File: config.mk
export PLATFORM = asap7
export DESIGN_NAME = load_ext_unit
export DESIGN_NICKNAME = d
export VERILOG_FILES = /design/src/rtl/load_ext_unit.sv
export SDC_FILE = /design/constraint.sdc
export NUM_CORES = 1
export LEC_CHECK = 0
export CELL_PAD_IN_SITES_DETAIL_PLACEMENT = 1
export CELL_PAD_IN_SITES_GLOBAL_PLACEMENT = 1
export CORE_UTILIZATION = 45
export CORNER = BC
export DETAILED_ROUTE_END_ITERATION = 12
export DONT_BUFFER_PORTS = 1
export HOLD_SLACK_MARGIN = 10.0
export PLACE_DENSITY_LB_ADDON = 0.1
export SLEW_MARGIN = 15
export SYNTH_ARGS = -nofsm -noshare
export SYNTH_HDL_FRONTEND = slang
export SYNTH_SLANG_ARGS = --single-unit
File: constraint.sdc
# times in ps, capacitances in fF
create_clock -name clk -period 530 [get_ports clk]
set_input_delay 26.5 -clock clk [delete_from_list [all_inputs] [get_ports clk]]
set_output_delay 26.5 -clock clk [all_outputs]
set_load 5 [all_outputs]
File: src/rtl/load_ext_unit.sv
// Load-data lane extract and zero/sign extend stage with a one-beat output
// register, valid/ready handshake and a saturating misalignment error count.
module load_ext_unit #(
    parameter  int DATA_W = 32,
    localparam int OFF_W  = $clog2(DATA_W / 8)
) (
    input  logic              clk,
    input  logic              rst_n,
    input  logic              in_valid,
    output logic              in_ready,
    input  logic [DATA_W-1:0] in_data,
    input  logic [OFF_W-1:0]  in_off,
    input  logic [1:0]        in_size,
    input  logic              in_sign,
    output logic              out_valid,
    input  logic              out_ready,
    output logic [DATA_W-1:0] out_data,
    output logic              out_err,
    output logic [7:0]        err_cnt,
    input  logic              err_clr
);

    logic              out_valid_q, out_valid_d;
    logic [DATA_W-1:0] out_data_q, out_data_d;
    logic              out_err_q, out_err_d;
    logic [7:0]        err_cnt_q, err_cnt_d;

    logic [DATA_W-1:0] lane;
    logic [DATA_W-1:0] keep;
    logic [DATA_W-1:0] ext;
    logic [OFF_W-1:0]  off_mask;
    logic              msb;
    logic              err;
    logic              accept;

    assign in_ready = !out_valid_q || out_ready;
    assign accept   = in_valid && in_ready;
    assign lane     = in_data >> {in_off, 3'b000};

    always_comb begin
        keep     = '1;
        msb      = lane[DATA_W-1];
        off_mask = '1;
        unique case (in_size)
            2'b00: begin
                keep     = DATA_W'(8'hFF);
                msb      = lane[7];
                off_mask = '0;
            end
            2'b01: begin
                keep     = DATA_W'(16'hFFFF);
                msb      = lane[15];
                off_mask = OFF_W'(1);
            end
            2'b10: begin
                keep     = DATA_W'(32'hFFFF_FFFF);
                msb      = lane[31];
                off_mask = OFF_W'(3);
            end
            2'b11: begin
                keep     = '1;
                msb      = lane[DATA_W-1];
                off_mask = '1;
            end
        endcase
    end

    // A full-width lane has keep all ones, so the fill term vanishes.
    assign ext = (lane & keep) | ((in_sign && msb) ? ~keep : '0);
    assign err = ((in_off & off_mask) != '0) ||
                 ((in_size == 2'b11) && (DATA_W == 32));

    always_comb begin
        out_valid_d = out_valid_q;
        out_data_d  = out_data_q;
        out_err_d   = out_err_q;
        err_cnt_d   = err_cnt_q;
        if (accept) begin
            out_valid_d = 1'b1;
            out_data_d  = err ? '0 : ext;
            out_err_d   = err;
        end else if (out_ready) begin
            out_valid_d = 1'b0;
        end
        if (err_clr) begin
            err_cnt_d = '0;
        end else if (accept && err && err_cnt_q != 8'hFF) begin
            err_cnt_d = err_cnt_q + 8'd1;
        end
    end

    always_ff @(posedge clk or negedge rst_n) begin
        if (!rst_n) begin
            out_valid_q <= 1'b0;
            out_data_q  <= '0;
            out_err_q   <= 1'b0;
            err_cnt_q   <= '0;
        end else begin
            out_valid_q <= out_valid_d;
            out_data_q  <= out_data_d;
            out_err_q   <= out_err_d;
            err_cnt_q   <= err_cnt_d;
        end
    end

    assign out_valid = out_valid_q;
    assign out_data  = out_data_q;
    assign out_err   = out_err_q;
    assign err_cnt   = err_cnt_q;

endmodule

File: asap7_excerpts/config.mk
# Excerpt of asap7/config.mk
# A value set with ?= is a default, which the design's own settings replace.
export DONT_USE_CELLS          = *x1p*_ASAP7* *xp*_ASAP7*
export DONT_USE_CELLS          += SDF* ICG*
export PLACE_DENSITY ?= 0.60
export MIN_ROUTING_LAYER       ?= M2
export MIN_CLK_ROUTING_LAYER   ?= M4
export MAX_ROUTING_LAYER       ?= M7
File: asap7_excerpts/tech.lef
# Excerpt of asap7/lef/asap7_tech_1x_201209.lef
LAYER M1
  TYPE ROUTING ;
  DIRECTION VERTICAL ;
  PITCH 0.036 ;
  WIDTH 0.018 ;
END M1
LAYER M2
  TYPE ROUTING ;
  DIRECTION HORIZONTAL ;
  WIDTH 0.018 ;
  PITCH 0.045 0.036 ;
END M2
LAYER M3
  TYPE ROUTING ;
  DIRECTION VERTICAL ;
  PITCH 0.036 ;
  WIDTH 0.018 ;
END M3
LAYER M4
  TYPE ROUTING ;
  DIRECTION HORIZONTAL ;
  PITCH 0.048 ;
  WIDTH 0.024 ;
END M4
LAYER M5
  TYPE ROUTING ;
  DIRECTION VERTICAL ;
  PITCH 0.048 ;
  WIDTH 0.024 ;
END M5
LAYER M6
  TYPE ROUTING ;
  DIRECTION HORIZONTAL ;
  PITCH 0.064 ;
  WIDTH 0.032 ;
END M6
LAYER M7
  TYPE ROUTING ;
  DIRECTION VERTICAL ;
  PITCH 0.064 ;
  WIDTH 0.032 ;
  TYPE ROUTING ;
  DIRECTION VERTICAL ;
END M7
# Excerpt of asap7/lef/asap7sc7p5t_28_R_1x_220121a.lef
SITE asap7sc7p5t
  CLASS CORE ;
  SIZE 0.054 BY 0.270 ;
END asap7sc7p5t
File: asap7_excerpts/setRC.tcl
# Excerpt of asap7/setRC.tcl
# kohm/um and fF/um, for estimates until the routed wires are extracted.
set_layer_rc -layer M2 -resistance 4.62311E-02 -capacitance 1.84542E-01
set_layer_rc -layer M3 -resistance 3.63251E-02 -capacitance 1.53955E-01
set_layer_rc -layer M4 -resistance 2.03083E-02 -capacitance 1.89434E-01
set_layer_rc -layer M5 -resistance 1.93005E-02 -capacitance 1.71593E-01
set_layer_rc -layer M6 -resistance 1.18619E-02 -capacitance 1.76146E-01
set_layer_rc -layer M7 -resistance 1.25311E-02 -capacitance 1.47030E-01
set_wire_rc -signal -resistance 3.23151E-02 -capacitance 1.73323E-01
set_wire_rc -clock -resistance 5.13971E-02 -capacitance 1.44549E-01
File: asap7_excerpts/cells.lib
/* Excerpt of the cell library that the flow read, with its values unchanged. Cells: for some kinds
   of gate, the type with the most instances after synthesis (run 1). It also covers part of the
   worst setup path after synthesis (run 1). Delay tables are given for some arcs of that path, cut
   to the rows and columns near its slews and loads. Of an arc's conditions, only those that set its
   delay on the path are kept. Further tables are examples, with their first few index points only.
   Units and nominal conditions, the same in each file, are given once. Other cells, attributes and
   tables are omitted. */
/* asap7/lib/NLDM/asap7sc7p5t_AO_RVT_FF_nldm_211120.lib.gz */
library (asap7sc7p5t_AO_RVT_FF_nldm_211120) {
  delay_model : table_lookup;
  capacitive_load_unit (1,ff);
  leakage_power_unit : "1pW";
  time_unit : "1ps";
  voltage_unit : "1V";
  nom_temperature : 0;
  nom_voltage : 0.77;
  operating_conditions (PVT_0P77V_0C) {
    process : 1;
    temperature : 0;
    voltage : 0.77;
  }
  lu_table_template (delay_template_7x7_x1) {
    variable_1 : input_net_transition;
    variable_2 : total_output_net_capacitance;
  }
  cell (AO221x2_ASAP7_75t_R) {
    area : 0.16038;
    pin (Y) {
      direction : output;
      function : "(A1 * A2) + (B1 * B2) + (C)";
      timing () {
        related_pin : "B1";
        timing_sense : positive_unate;
        timing_type : combinational;
        when : "(A1 * !A2 * B2 * !C)";
        cell_rise (delay_template_7x7_x1) {
          index_1 ("20, 40");
          index_2 ("1.44, 2.88");
          values ( \
            "25.2001, 28.1373", \
            "30.2752, 33.2669" \
          );
        }
      }
    }
    pin (A1) {
      direction : input;
      capacitance : 0.523944;
      rise_capacitance : 0.516695;
      fall_capacitance : 0.523944;
    }
    pin (A2) {
      direction : input;
      capacitance : 0.489429;
      rise_capacitance : 0.487333;
      fall_capacitance : 0.489429;
    }
    pin (B1) {
      direction : input;
      capacitance : 0.570629;
      rise_capacitance : 0.570541;
      fall_capacitance : 0.570629;
    }
    pin (B2) {
      direction : input;
      capacitance : 0.537131;
      rise_capacitance : 0.537131;
      fall_capacitance : 0.532441;
    }
    pin (C) {
      direction : input;
      capacitance : 0.533998;
      rise_capacitance : 0.526702;
      fall_capacitance : 0.533998;
    }
  }
}
/* asap7/lib/NLDM/asap7sc7p5t_INVBUF_RVT_FF_nldm_220122.lib.gz */
library (asap7sc7p5t_INVBUF_RVT_FF_nldm_211120) {
  lu_table_template (delay_template_7x7_x1) {
    variable_1 : input_net_transition;
    variable_2 : total_output_net_capacitance;
  }
  cell (BUFx2_ASAP7_75t_R) {
    area : 0.0729;
    pin (Y) {
      direction : output;
      function : "A";
      timing () {
        related_pin : "A";
        timing_sense : positive_unate;
        timing_type : combinational;
        cell_rise (delay_template_7x7_x1) {
          index_1 ("10, 20, 40, 80");
          index_2 ("2.88, 5.76, 11.52");
          values ( \
            "16.6819, 20.7855, 28.5441", \
            "19.4002, 23.4934, 31.2509", \
            "23.184, 27.2907, 35.1222", \
            "28.1015, 32.3042, 40.0777" \
          );
        }
      }
    }
    pin (A) {
      direction : input;
      capacitance : 0.577042;
      rise_capacitance : 0.577042;
      fall_capacitance : 0.576706;
    }
  }
  cell (INVx1_ASAP7_75t_R) {
    area : 0.04374;
    leakage_power () {
      value : 32.6162;
    }
    pin (Y) {
      direction : output;
      function : "!A";
    }
    pin (A) {
      direction : input;
      capacitance : 0.683716;
      rise_capacitance : 0.683678;
      fall_capacitance : 0.683716;
    }
  }
}
/* asap7/lib/NLDM/asap7sc7p5t_OA_RVT_FF_nldm_211120.lib.gz */
library (asap7sc7p5t_OA_RVT_FF_nldm_211120) {
  lu_table_template (delay_template_7x7_x1) {
    variable_1 : input_net_transition;
    variable_2 : total_output_net_capacitance;
  }
  cell (OA21x2_ASAP7_75t_R) {
    area : 0.10206;
    pin (Y) {
      direction : output;
      function : "(A1 * B) + (A2 * B)";
      timing () {
        related_pin : "A1";
        timing_sense : positive_unate;
        timing_type : combinational;
        cell_rise (delay_template_7x7_x1) {
          index_1 ("20, 40");
          index_2 ("1.44, 2.88");
          values ( \
            "20.0816, 22.6091", \
            "24.225, 26.8158" \
          );
        }
      }
    }
    pin (A1) {
      direction : input;
      capacitance : 0.618357;
      rise_capacitance : 0.61012;
      fall_capacitance : 0.618357;
    }
    pin (A2) {
      direction : input;
      capacitance : 0.64849;
      rise_capacitance : 0.64849;
      fall_capacitance : 0.648421;
    }
    pin (B) {
      direction : input;
      capacitance : 0.636321;
      rise_capacitance : 0.636321;
      fall_capacitance : 0.629252;
    }
  }
}
/* asap7/lib/NLDM/asap7sc7p5t_SIMPLE_RVT_FF_nldm_211120.lib.gz */
library (asap7sc7p5t_SIMPLE_RVT_FF_nldm_250407) {
  lu_table_template (delay_template_7x7) {
    variable_1 : input_net_transition;
    variable_2 : total_output_net_capacitance;
  }
  cell (AND2x2_ASAP7_75t_R) {
    area : 0.08748;
    cell_leakage_power : 91.3895;
    leakage_power () {
      value : 91.3895;
    }
    pin (Y) {
      direction : output;
      function : "(A * B)";
    }
    pin (A) {
      direction : input;
      capacitance : 0.565527;
      rise_capacitance : 0.565527;
      fall_capacitance : 0.554236;
    }
    pin (B) {
      direction : input;
      capacitance : 0.577011;
      rise_capacitance : 0.576139;
      fall_capacitance : 0.577011;
    }
  }
  cell (AND4x1_ASAP7_75t_R) {
    area : 0.10206;
    pin (Y) {
      direction : output;
      function : "(A * B * C * D)";
      timing () {
        related_pin : "D";
        timing_sense : positive_unate;
        timing_type : combinational;
        cell_rise (delay_template_7x7) {
          index_1 ("20, 40");
          index_2 ("2.88, 5.76, 11.52");
          values ( \
            "30.894, 39.2961, 54.8279", \
            "32.4811, 40.9674, 56.5559" \
          );
        }
      }
    }
    pin (A) {
      direction : input;
      capacitance : 0.65759;
      rise_capacitance : 0.656388;
      fall_capacitance : 0.65759;
    }
    pin (B) {
      direction : input;
      capacitance : 0.613859;
      rise_capacitance : 0.613859;
      fall_capacitance : 0.603316;
    }
    pin (C) {
      direction : input;
      capacitance : 0.612111;
      rise_capacitance : 0.612111;
      fall_capacitance : 0.600632;
    }
    pin (D) {
      direction : input;
      capacitance : 0.630056;
      rise_capacitance : 0.630056;
      fall_capacitance : 0.617848;
    }
  }
}
/* asap7/lib/NLDM/asap7sc7p5t_SEQ_RVT_FF_nldm_220123.lib */
library (asap7sc7p5t_SEQ_RVT_FF_nldm_220123) {
  lu_table_template (delay_template_7x7) {
    variable_1 : input_net_transition;
    variable_2 : total_output_net_capacitance;
  }
  power_lut_template (passive_power_template_7x1) {
    variable_1 : input_transition_time;
  }
  cell (DFFASRHQNx1_ASAP7_75t_R) {
    area : 0.37908;
    leakage_power () {
      value : 190.671;
    }
    pin (QN) {
      direction : output;
      function : "IQN";
      timing () {
        related_pin : "CLK";
        timing_sense : non_unate;
        timing_type : rising_edge;
        cell_rise (delay_template_7x7) {
          index_1 ("5, 10");
          index_2 ("1.44, 2.88");
          values ( \
            "40.4758, 46.3054", \
            "42.001, 47.8334" \
          );
        }
      }
    }
    pin (CLK) {
      direction : input;
      capacitance : 0.503152;
      rise_capacitance : 0.503152;
      fall_capacitance : 0.502958;
      internal_power () {
        when : "(!D * !RESETN * !SETN * !QN)";
        rise_power (passive_power_template_7x1) {
          index_1 ("5, 10, 20");
          values ( \
            "0.3345, 0.32966, 0.324972" \
          );
        }
      }
    }
    pin (D) {
      direction : input;
      capacitance : 0.623429;
      rise_capacitance : 0.623429;
      fall_capacitance : 0.620511;
    }
    pin (RESETN) {
      direction : input;
      capacitance : 0.802909;
      rise_capacitance : 0.802909;
      fall_capacitance : 0.800303;
    }
    pin (SETN) {
      direction : input;
      capacitance : 1.16446;
      rise_capacitance : 1.16211;
      fall_capacitance : 1.16446;
    }
    ff (IQN,IQNN) {
      clear : "!SETN";
      clocked_on : "CLK";
      next_state : "!D";
      preset : "!RESETN";
    }
  }
}
# == Word level (Yosys, flattened, before mapping) ==
# Cells that the tools add are included.
# totals
regBits,42
input_bits,42
output_inout_bits,43
wordCells,35
# classes
addsub,1
n_eq_ne,4
shift,1
muxes,9
n_bitwise,4
reduce_logical,12
# ops
cell,count
one-hot mux 32 bit (3 select lines),1
two-way mux 32 bit,2
AND 32 bit,1
inverter 32 bit,1
bitwise OR 32 bit,1
>> shifter 32 x 5 -> 32 bit,1
two-way mux 8 bit,2
"adder 8 x 1 -> 8 bit, second input constant",1
"!= test 8 bit, second input constant",1
one-hot mux 2 bit (3 select lines),1
nonzero test 2 bit,3
"equality test 2 bit, second input constant",2
logical AND 1 bit,4
one-hot mux 1 bit (3 select lines),1
AND 2 bit,1
"equality test 2 x 1 -> 1 bit, second input constant",1
logical NOT 2 bit,1
logical OR 1 bit,2
two-way mux 1 bit,2
OR reduction 2 bit,1
logical NOT 1 bit,1

# == Depth between registers and ports, before layout ==
# Gate-level depths: netlist (run 1).
# logic_depth
depth_word,10
ltp_mapped,7
ltp_nobuf,5

# == Worst setup path after synthesis (run 1) ==
# OpenSTA, ideal clock, no wires.
# synth_path
path_type,flip-flop to flip-flop
from,"register out_valid_q, in the netlist out_valid"
to,"register out_data_q[19], in the netlist out_data[19]"
setup_ps,14.9
t_arrival_ps,165.4
t_required_ps,515.1
setup_slack_ps,349.7
stages_incl_launch_ff,6
n_path_buf,2
period_less_slack_ps,180.3
cell_sequence,DFFASRHQNx1 > OA21x2 > BUFx2 > AND4x1 > BUFx2 > AO221x2
# synth_between
elab_chain_cells,3
# synth_rtl
item,line_no,source
"start, declared",23,"logic out_valid_q, out_valid_d;"
"start signal, assigned",99,out_valid_q <= out_valid_d;
logical NOT 1 bit,36,assign in_ready = !out_valid_q || out_ready;
logical OR 1 bit,36,
logical AND 1 bit,37,assign accept = in_valid && in_ready;
"end signal, assigned",100,out_data_q <= out_data_d;
"end, declared",24,"logic [DATA_W-1:0] out_data_q, out_data_d;"
# No other way between the ends.
# A chain may end at the register's enable or synchronous reset.

# == Worst setup path after layout (run 1) ==
# layout_path
from,"register out_valid_q, in the netlist out_valid"
to,"register out_data_q[25], in the netlist out_data[25]"
# Same word-level chain as after synthesis.

# == The excerpt's cells in the synthesized netlist (run 1) ==
# synth_cells_by_type
cell_type,count,area_um2
INVx1,48,2.100
DFFASRHQNx1,42,15.921
AND2x2,34,2.974
BUFx2,11,0.802
AO221x2,10,1.604
AND4x1,10,1.021
OA21x2,5,0.510
types not in the excerpt (22),107,11.460
all cells,267,36.392

# == Worst setup path after synthesis (run 1), arc by arc ==
# OpenSTA, ideal clock, no wires.
# synth_path_start
path_type,flip-flop to flip-flop
launch_clock_arrival_ps,0.0
# synth_path_arcs
cell_type,pins,edge_in_out,input_transition_ps,output_load_fF,arc_delay_ps
DFFASRHQNx1,CLK to QN,rise to rise,0.0,1.86,40.6
OA21x2,A1 to Y,rise to rise,21.0,2.08,21.4
BUFx2,A to Y,rise to rise,10.8,6.85,22.5
AND4x1,D to Y,rise to rise,23.2,3.43,32.7
BUFx2,A to Y,rise to rise,26.2,5.71,24.6
AO221x2,B1 to Y,rise to rise,20.2,0.62,23.6
# synth_capture
t_arrival_ps,165.4
t_required_ps,515.1
setup_slack_ps,349.7

==> impl_metrics.json, run 1 <==
{
  "wirelength_m2_um": 338,
  "syn_area_sq_um": 36.4,
  "grt_use_total": 0.0911,
  "r2r_end": "out_data[25]$_DFFE_PN0P_",
  "dp_hpwl_um": 654,
  "wl_m4_um": 88,
  "yosysWarnings": 1,
  "drcViolationCount": 0,
  "synth_seq_cells": 42,
  "worstPathRequired_ps": 560,
  "layout.nets": 400,
  "vdd_drop_max_mv": 1.15,
  "post-route-min-period_ps": 231,
  "startpoint": "out_valid$_DFFE_PN0P_",
  "holdBufCountCts": 53,
  "path_class": "register to register",
  "multi_input_area_sq_um": 17.1,
  "cts_tree": "done",
  "cp_max_fo": 31,
  "cap_violations": 0,
  "clockBufferDepth": 2,
  "placed_area_sq_um": 38.9,
  "n_fill_cell": 603,
  "critPathCapture": "out_data[25]$_DFFE_PN0P_",
  "setup_violations": 0,
  "grt_max_degree": 43,
  "io_pins": 85,
  "place.port_buffers": 0,
  "drt-initial-drc-count": 64,
  "area_growth_pct": 20.9,
  "clkSlewWorstSetupHoldPaths_ps": 31,
  "ys_seq_area_frac": 0.438,
  "slew_headroom": 0.585,
  "cts_setup_buffers": 0,
  "root_buffer": "BUFx2",
  "tns_ps": 0,
  "grt_pass1_wl_um": 1400,
  "cp_common_cell": "OA21x2",
  "rsz0062_at_grt": "no",
  "fin_area_sq_um": 44.0,
  "m3_length_um": 382,
  "ant_nets": 0,
  "worst_pin_slew_ps": 133,
  "yosysTopAreaCellShare": 0.437,
  "max_freq_ghz": 4.33,
  "drive_gt1_frac": 0.359,
  "wl_um": 887,
  "layout_commonest_cell": "BUFx2",
  "die_w_um": 11.0,
  "yosysTopAreaCell": "DFFASRHQNx1",
  "netlist_top_cells_area": "DFFASRHQNx1 44%, AND2x2 8.2%, AO21x1 6.0%",
  "post_drt_wl_per_cell_um": 2.09,
  "power.density_nw_per_um2": 5430,
  "die_area_sq_um": 121,
  "r2r_start": "out_valid$_DFFE_PN0P_",
  "hold_viol": 0,
  "antenna_cells": 0,
  "skew_ps": 3.86,
  "post_drt_via_cell_ratio": 6.53,
  "p_leak_uw": 0.0208,
  "grt_pass1_vias": 2779,
  "reg2reg_slack_ps": 299,
  "crit_arrival_ps": 260,
  "start_util": 0.456,
  "die_y_um": 11.0,
  "hp-start": "in_data[27]",
  "numClockSinks": 42,
  "ff_latch_area_sq_um": 15.9,
  "status": "finished, final reports clean",
  "cts_resized": 0,
  "power_uw": 239,
  "cts_max_level": 2,
  "final_cell_mix": "62 x BUFx2, 48 x INVx1, 42 x DFFASRHQNx1, 42 x TIEHIx1, 34 x AND2x2",
  "syn-instance-count": 267,
  "cts_buffers": 5,
  "crit_slowest_cell": "OA21x2",
  "core_area_sq_um": 79.9,
  "reg2reg_depth": 5,
  "row_count": 33,
  "avgSynthCellArea_sq_um": 0.136,
  "critical-path-max-stage-delay_ps": 56,
  "clk_latency_ps": 40,
  "place.gp.congestion": 0.554,
  "finalCritPeriodShare": 0.435,
  "end_kind": "register",
  "vias": 2777,
  "final_max_slew_viol_count": 0,
  "worstPathCellList": "OA21x2, AND4x1, OA21x2, AO221x2, BUFx2",
  "dr.pass1.iters": 4,
  "ys_types": 29,
  "cp-start-kind": "register",
  "grt-ovfl-total": 0,
  "hp-class": "input port to register"
}
[routing by layer]
layer  GRT usage  part of all wire  up-vias
M4        0.0317             0.099       62
M7             0                 0        -
M3         0.165              0.43      203
M2         0.206              0.38     1464
M5        0.0488             0.087        2
M6             0                 0        0
M1             -                 -     1046
[critical path, delay by kind of cell, from the launching register on]
family	cells	cell delay [ps]
AOI/OAI and AO/OA	3	112
DFF	1	49
and+or+nand+nor	1	33
buffers and inverters	1	14
[kinds of logic after synthesis]
kind of cell / Yosys count / share of synthesized area
simple gates: 82 / 0.204
compound gates: 77 / 0.256
buf+inv: 63 / 0.0917
flops: 42 / 0.438
xor+xnor: 2 / 0.00881
other cells: 1 / 0.00120
[synthesized netlist by cell type (all sizes together)]
library cell   n
OA211          5
XNOR2          2
INV           49
BUF           14
OAI22          8
OAI21          4
AO221         17
AOI21          9
AO211          2
AOI211         1
OA21           5
TIEHI          1
NAND2          4
AND3           5
OR5            1
DFFASRHQN     42
AND4          10
AND2          35
AND5           1
NOR2          11
OR2            3
AO21          26
OR3           12
[per-stage QoR]
stage / instances / hold WS, ps / util / setup slack (ps)
final: 425 / 11.3 / 0.551 / 299
after detailed placement: 360 / 10.6 / 0.487 / 313
after floorplan: 308 / 9.60 / - / 350
after global placement: 360 / 10.5 / 0.487 / 315
after global routing: 425 / 10.0 / 0.551 / 288
after CTS: 421 / 10.1 / 0.547 / 298
[worst min path at each step]
| stage | endpoint | slack, ps | cells past startpoint |
|---|---|---|---|
| after floorplan | err_cnt[0]$_DFFE_PN0P_ | 10 | 0 |
| after global placement | out_data[14]$_DFFE_PN0P_ | 11 | 0 |
| after detailed placement | out_data[14]$_DFFE_PN0P_ | 11 | 0 |
| after CTS | out_data[31]$_DFFE_PN0P_ | 10 | 3 |
| after global routing | out_data[16]$_DFFE_PN0P_ | 10 | 3 |
| final | out_data[19]$_DFFE_PN0P_ | 11 | 3 |
[report_power, final]
group          internal (uW)  switching (uW)
logic                   27.2            42.3
registers               84.0            5.27
clock network           39.5            40.5
total                    151            88.1
[registers in the layout (all words and copies together), names as in the netlist]
name       count
out_err        1
out_valid      1
err_cnt        8
out_data      32
[cell type report]
type | count | area share
Timing Repair Buffer | 57 | 0.0945
Tap cell | 66 | 0.0438
Inverter | 49 | 0.0491
Tie cell | 42 | 0.0418
Multi-Input combinational cell | 161 | 0.388
Clock inverter | 1 | 0.00166
Clock buffer | 7 | 0.0189
Sequential cell | 42 | 0.362
Note: power is estimated with default switching activity, not from simulation.
==> inputs of run 2 (changes only) <==
==> constraint.sdc (replaced) <==
# times in ps, capacitances in fF
create_clock -name clk -period 220 [get_ports clk]
set_input_delay 11 -clock clk [delete_from_list [all_inputs] [get_ports clk]]
set_output_delay 11 -clock clk [all_outputs]
set_load 5 [all_outputs]
==> run 2 against run 1 <==
- sequential cell count stayed put
- combinational power grew to 2.8 times the previous value
- clock power is 130% higher
- first-iteration DRC count increased by 44%
- die area unchanged
- sequential share of layout area fell by 2.6 points
- hold slack got worse by 0.97 ps
- cell count is 11% higher
- setup slack got worse by 290 ps
- total power is 150% higher
- register-to-register slack got worse by 290 ps
- critical endpoint is now out_data[0]$_DFFE_PN0P_
- count of clock-buffer cells in the layout rose by 1
==> impl_metrics.json, run 2 (same netlist as run 1, synthesis figures left out) <==
{
  "status": "finished, final reports clean",
  "antenna_cells": 0,
  "start_util": 0.456,
  "final_max_slew_viol_count": 0,
  "reg2reg_slack_ps": 8,
  "cpLargestDelayFamily": "buffers and inverters",
  "cts_buffers": 5,
  "worstPathRequired_ps": 248,
  "finalCoreUtilization": 0.594,
  "grt_max_degree": 27,
  "setup_violations": 0,
  "dr.pass1.iters": 4,
  "path_depth": 5,
  "finalCritPeriodShare": 0.964,
  "r2r_start": "out_valid$_DFFE_PN0P_",
  "die_w_um": 11.0,
  "numClockSinks": 42,
  "core_area_sq_um": 79.9,
  "m3_length_um": 424,
  "hold_viol": 0,
  "max_freq_ghz": 4.72,
  "cts_max_level": 2,
  "post_drt_wl_per_cell_um": 2.00,
  "p_leak_uw": 0.0230,
  "worstPathCellList": "OA21x2, BUFx3, NAND2x1, OAI22x1, BUFx2",
  "hp-class": "input port to asynchronous set/reset pin",
  "clkSlewWorstSetupHoldPaths_ps": 28,
  "tns_ps": 0,
  "cts_tree": "done",
  "rsz0062_at_grt": "no",
  "post-route-min-period_ps": 212,
  "clockBufferDepth": 2,
  "layout_commonest_cell": "BUFx2",
  "slew_headroom": 0.745,
  "largest_register_ffs": 32,
  "worst_pin_slew_ps": 81.6,
  "row_count": 33,
  "io_pins": 85,
  "wl_um": 944,
  "critPathCapture": "out_data[0]$_DFFE_PN0P_",
  "grt-ovfl-total": 0,
  "grt_pass1_wl_um": 1470,
  "wirelength_m2_um": 339,
  "grt_use_total": 0.0956,
  "path_class": "register to register",
  "place.gp.congestion": 0.558,
  "place.port_buffers": 0,
  "skew_ps": 3.92,
  "placed_area_sq_um": 39.1,
  "cp-start-kind": "register",
  "vdd_drop_max_mv": 3.15,
  "reg2reg_depth": 5,
  "fin_hold_ws_ps": 10.3,
  "cap_violations": 0,
  "grt_pass1_vias": 2942,
  "die_y_um": 11.0,
  "cp_max_fo": 26,
  "drive_gt1_frac": 0.435,
  "post_drt_via_cell_ratio": 6.44,
  "critical-path-max-stage-delay_ps": 49,
  "drcViolationCount": 0,
  "crit_arrival_ps": 240,
  "end_kind": "register",
  "dp_hpwl_um": 631,
  "crit_slowest_cell": "DFFASRHQNx1",
  "wl_m4_um": 113,
  "area_growth_pct": 30.4,
  "clk_latency_ps": 41,
  "drt-initial-drc-count": 92,
  "power_uw": 593,
  "die_area_sq_um": 121,
  "root_buffer": "BUFx2",
  "layout.nets": 448,
  "power.density_nw_per_um2": 12500,
  "r2r_end": "out_data[0]$_DFFE_PN0P_",
  "final_cell_mix": "109 x BUFx2, 48 x INVx1, 42 x DFFASRHQNx1, 42 x TIEHIx1, 34 x AND2x2",
  "fin_area_sq_um": 47.5,
  "vias": 3045,
  "cp.buffers_inverters": 2,
  "ant_nets": 0,
  "startpoint": "out_valid$_DFFE_PN0P_"
}
==> run 2: changes by cell type in the layout (fill, tap and decap cells not counted), sizes merged <==
cell	change
INV	-1
BUF	+49
==> run 2: how the worst min path moves through the flow <==
stage / end / depth (start not counted) / startpoint / slack [ps]
global route: out_data[30]$_DFFE_PN0P_ / 4 / in_data[30] / 10
CTS: out_data[30]$_DFFE_PN0P_ / 4 / in_data[30] / 10
floorplan: err_cnt[0]$_DFFE_PN0P_ / 0 / rst_n / -6
finish: err_cnt[5]$_DFFE_PN0P_ / 4 / rst_n / 10
detailed placement: out_data[14]$_DFFE_PN0P_ / 0 / rst_n / -5
global placement: out_data[12]$_DFFE_PN0P_ / 0 / rst_n / -5
==> run 2: where the power goes <==
part,total [uW],switching (uW),internal [uW]
registers,215,12.2,202
clock network,180,92.7,87.7
logic,198,113,85.0
==> run 2: metal layers <==
metal | share of wire | vias up | global-route usage
M6 | 0 | 0 | 0
M3 | 0.45 | 227 | 0.182
M1 | - | 1142 | -
M4 | 0.12 | 62 | 0.0354
M5 | 0.072 | 2 | 0.0436
M7 | 0 | - | 0
M2 | 0.36 | 1612 | 0.211
==> run 2: layout make-up <==
class | instances | area [sq um]
Timing Repair Buffer | 105 | 7.68
Inverter | 49 | 2.16
Fill cell | 643 | 32.4
Tap cell | 66 | 1.92
Multi-Input combinational cell | 161 | 17.1
Sequential cell | 42 | 15.9
Clock buffer | 8 | 0.846
Tie cell | 42 | 1.84
==> run 2: repair_timing <==
item                                   4_1_cts  5_1_grt
gates resized for setup                      0        0
endpoints found under the hold margin       84        3
setup buffers                                0        0
hold buffers                               100        3
==> run 2: worst reg2reg max path, delay by kind of cell (launching register included) <==
| family | cells | stage delay [ps] |
|---|---|---|
| buffers and inverters | 2 | 54 |
| flip-flops | 1 | 49 |
| AND/OR/NAND/NOR | 1 | 51 |
| AO/OA/AOI/OAI | 2 | 46 |
==> run 2: stage by stage <==
| stage | setup slack [ps] | instances |
|---|---|---|
| final | 7.96 | 473 |
| after detailed placement | 34.4 | 362 |
| after CTS | 15.6 | 470 |
| after global placement | 37.1 | 362 |
| after global routing | 3.93 | 473 |
| after floorplan | 39.7 | 308 |
==> inputs of run 3 (changes only) <==
--- a/config.mk
+++ b/config.mk
@@ -7,6 +7,7 @@
 export LEC_CHECK = 0
 export CELL_PAD_IN_SITES_DETAIL_PLACEMENT = 1
 export CELL_PAD_IN_SITES_GLOBAL_PLACEMENT = 1
+export CORE_MARGIN = 2
 export CORE_UTILIZATION = 45
 export CORNER = BC
 export DETAILED_ROUTE_END_ITERATION = 12
==> run 3 against run 2 <==
- sequential share of layout area barely moved
- final area shrank 0.12%
- clock skew grew 1.2 ps
- first-iteration DRC count up 9.8%
- fmax increased by 2.6%
- hold slack gained 1.3 ps
- global-route usage decreased by 1.8 points
- critical path depth is the same
- setup slack better by 5.3 ps
- sequential power about the same
- core utilization grew 2.2 points
- non-clock buffer count is the same
- critical path type unchanged
==> impl_metrics.json, run 3 (same netlist as run 1, synthesis figures left out) <==
{
  "drcViolationCount": 0,
  "m3_length_um": 473,
  "worst_pin_slew_ps": 101,
  "n_fill_cell": 627,
  "netSwitchingFraction": 0.369,
  "vias": 3126,
  "startpoint": "out_valid$_DFFE_PN0P_",
  "max_freq_ghz": 4.84,
  "cap_violations": 0,
  "core_area_sq_um": 77.0,
  "wirelength_m2_um": 353,
  "tns_ps": 0,
  "final_max_slew_viol_count": 0,
  "dr.pass1.iters": 4,
  "holdPathStages": 5,
  "reg2reg_depth": 5,
  "p_int_uw": 376,
  "cts_buffers": 5,
  "clk_latency_ps": 41,
  "drive_gt1_frac": 0.435,
  "skew_ps": 5.09,
  "rsz0062_at_grt": "no",
  "end_kind": "register",
  "seq_power_share": 0.362,
  "post_drt_via_cell_ratio": 6.64,
  "dp_hpwl_um": 736,
  "worstPathCellList": "OA21x2, BUFx3, NAND2x1, OAI22x1, BUFx2",
  "p_comb_frac": 0.336,
  "setup_violations": 0,
  "slew_headroom": 0.684,
  "hold_viol": 0,
  "layout.nets": 448,
  "status": "finished, final reports clean",
  "path_class": "register to register",
  "ant_nets": 0,
  "largest_register_ffs": 32,
  "die_area_sq_um": 169,
  "worstPathRequired_ps": 246,
  "grt_pass1_vias": 3112,
  "clkPwrFrac": 0.302,
  "placed_area_sq_um": 39.0,
  "final_cell_mix": "109 x BUFx2, 48 x INVx1, 42 x DFFASRHQNx1, 42 x TIEHIx1, 34 x AND2x2",
  "die_y_um": 13.0,
  "hp-start": "err_clr",
  "place_ws_ps": 34.6,
  "grt_pass1_wl_um": 1660,
  "clkSlewWorstSetupHoldPaths_ps": 31,
  "layout_commonest_cell": "BUFx2",
  "cp-start-kind": "register",
  "area_growth_pct": 30.2,
  "crit_slowest_cell": "DFFASRHQNx1",
  "start_util": 0.473,
  "vdd_drop_max_mv": 3.26,
  "cts_max_level": 2,
  "numClockSinks": 42,
  "post-route-min-period_ps": 207,
  "die_w_um": 13.0,
  "row_count": 32,
  "cts_tree": "done",
  "grt_use_total": 0.0779,
  "post_drt_wl_per_cell_um": 2.31,
  "wl_m4_um": 159,
  "place.gp.congestion": 0.586,
  "cp_max_fo": 25,
  "root_buffer": "BUFx2",
  "fin_area_sq_um": 47.4,
  "crit_arrival_ps": 233,
  "critical-path-max-stage-delay_ps": 50,
  "io_pins": 85,
  "power_switching_uw": 219,
  "p_leak_uw": 0.0230,
  "finalCritPeriodShare": 0.940,
  "antenna_cells": 0,
  "place.port_buffers": 0,
  "layout_setup_ws_ps": 13.3,
  "clockBufferDepth": 2,
  "grt-ovfl-total": 0,
  "wl_um": 1090,
  "power.density_nw_per_um2": 12600,
  "hp-class": "input port to register",
  "drt-initial-drc-count": 101,
  "r2r_start": "out_valid$_DFFE_PN0P_",
  "grt_max_degree": 31
}
## run 3: cell counts in the layout (fill, tap and decap cells not counted)
No cell type changed its count.
## run 3: per-stage QoR
stage	power [uW]	util	instances	hold WS, ps
finish	595	0.616	471	11.6
global route	612	0.616	471	10.4
CTS	594	0.615	470	10.1
detailed placement	359	0.507	360	-4.73
global placement	358	0.507	360	-4.07
floorplan	354	-	308	-5.90
## run 3: cell type report
type | count | area [sq um] | share of cell area
sequential | 42 | 15.9 | 0.336
tie | 42 | 1.84 | 0.0388
inverter | 49 | 2.16 | 0.0455
multi-input combinational | 161 | 17.1 | 0.361
tap | 64 | 1.87 | 0.0394
clock buffer | 8 | 0.846 | 0.0178
timing repair buffer | 105 | 7.68 | 0.162
## run 3: routing by layer
metal  up-vias  global-route usage  part of all wire
M7           -                   0                 0
M6           0                   0                 0
M5           4              0.0414             0.091
M4          72              0.0466              0.15
M3         230               0.149              0.44
M2        1678               0.148              0.33
M1        1142                   -                 -
## run 3: worst paths after layout
check | to | slack [ps]
max in group asynchronous | out_data[25]$_DFFE_PN0P_ | 165
min in group asynchronous | out_data[2]$_DFFE_PN0P_ | 20
max reg2reg | out_data[2]$_DFFE_PN0P_ | 13
min | err_cnt[3]$_DFFE_PN0P_ | 12
min reg2reg | err_cnt[3]$_DFFE_PN0P_ | 50
max | out_data[2]$_DFFE_PN0P_ | 13
## run 3: repair_timing
action,4_1_cts,5_1_grt
hold endpoints to repair,84,1
setup buffers,0,0
hold buffers,102,1
gates resized for setup,0,0
## run 3: power by group through the flow
stage	Clock [uW]	Combinational, uW	Sequential (uW)
2_1_floorplan	0	135	219
3_3_place_gp	0	137	221
3_5_place_dp	0	138	221
4_1_cts	181	198	215
5_1_grt	186	209	216
6_report	180	200	215
## run 3: worst max-delay path, delay by kind of cell, from the launching register on
kind            cells  cell delay (ps)
buf+inv             2               51
flops               1               50
compound gates      2               43
simple gates        1               41
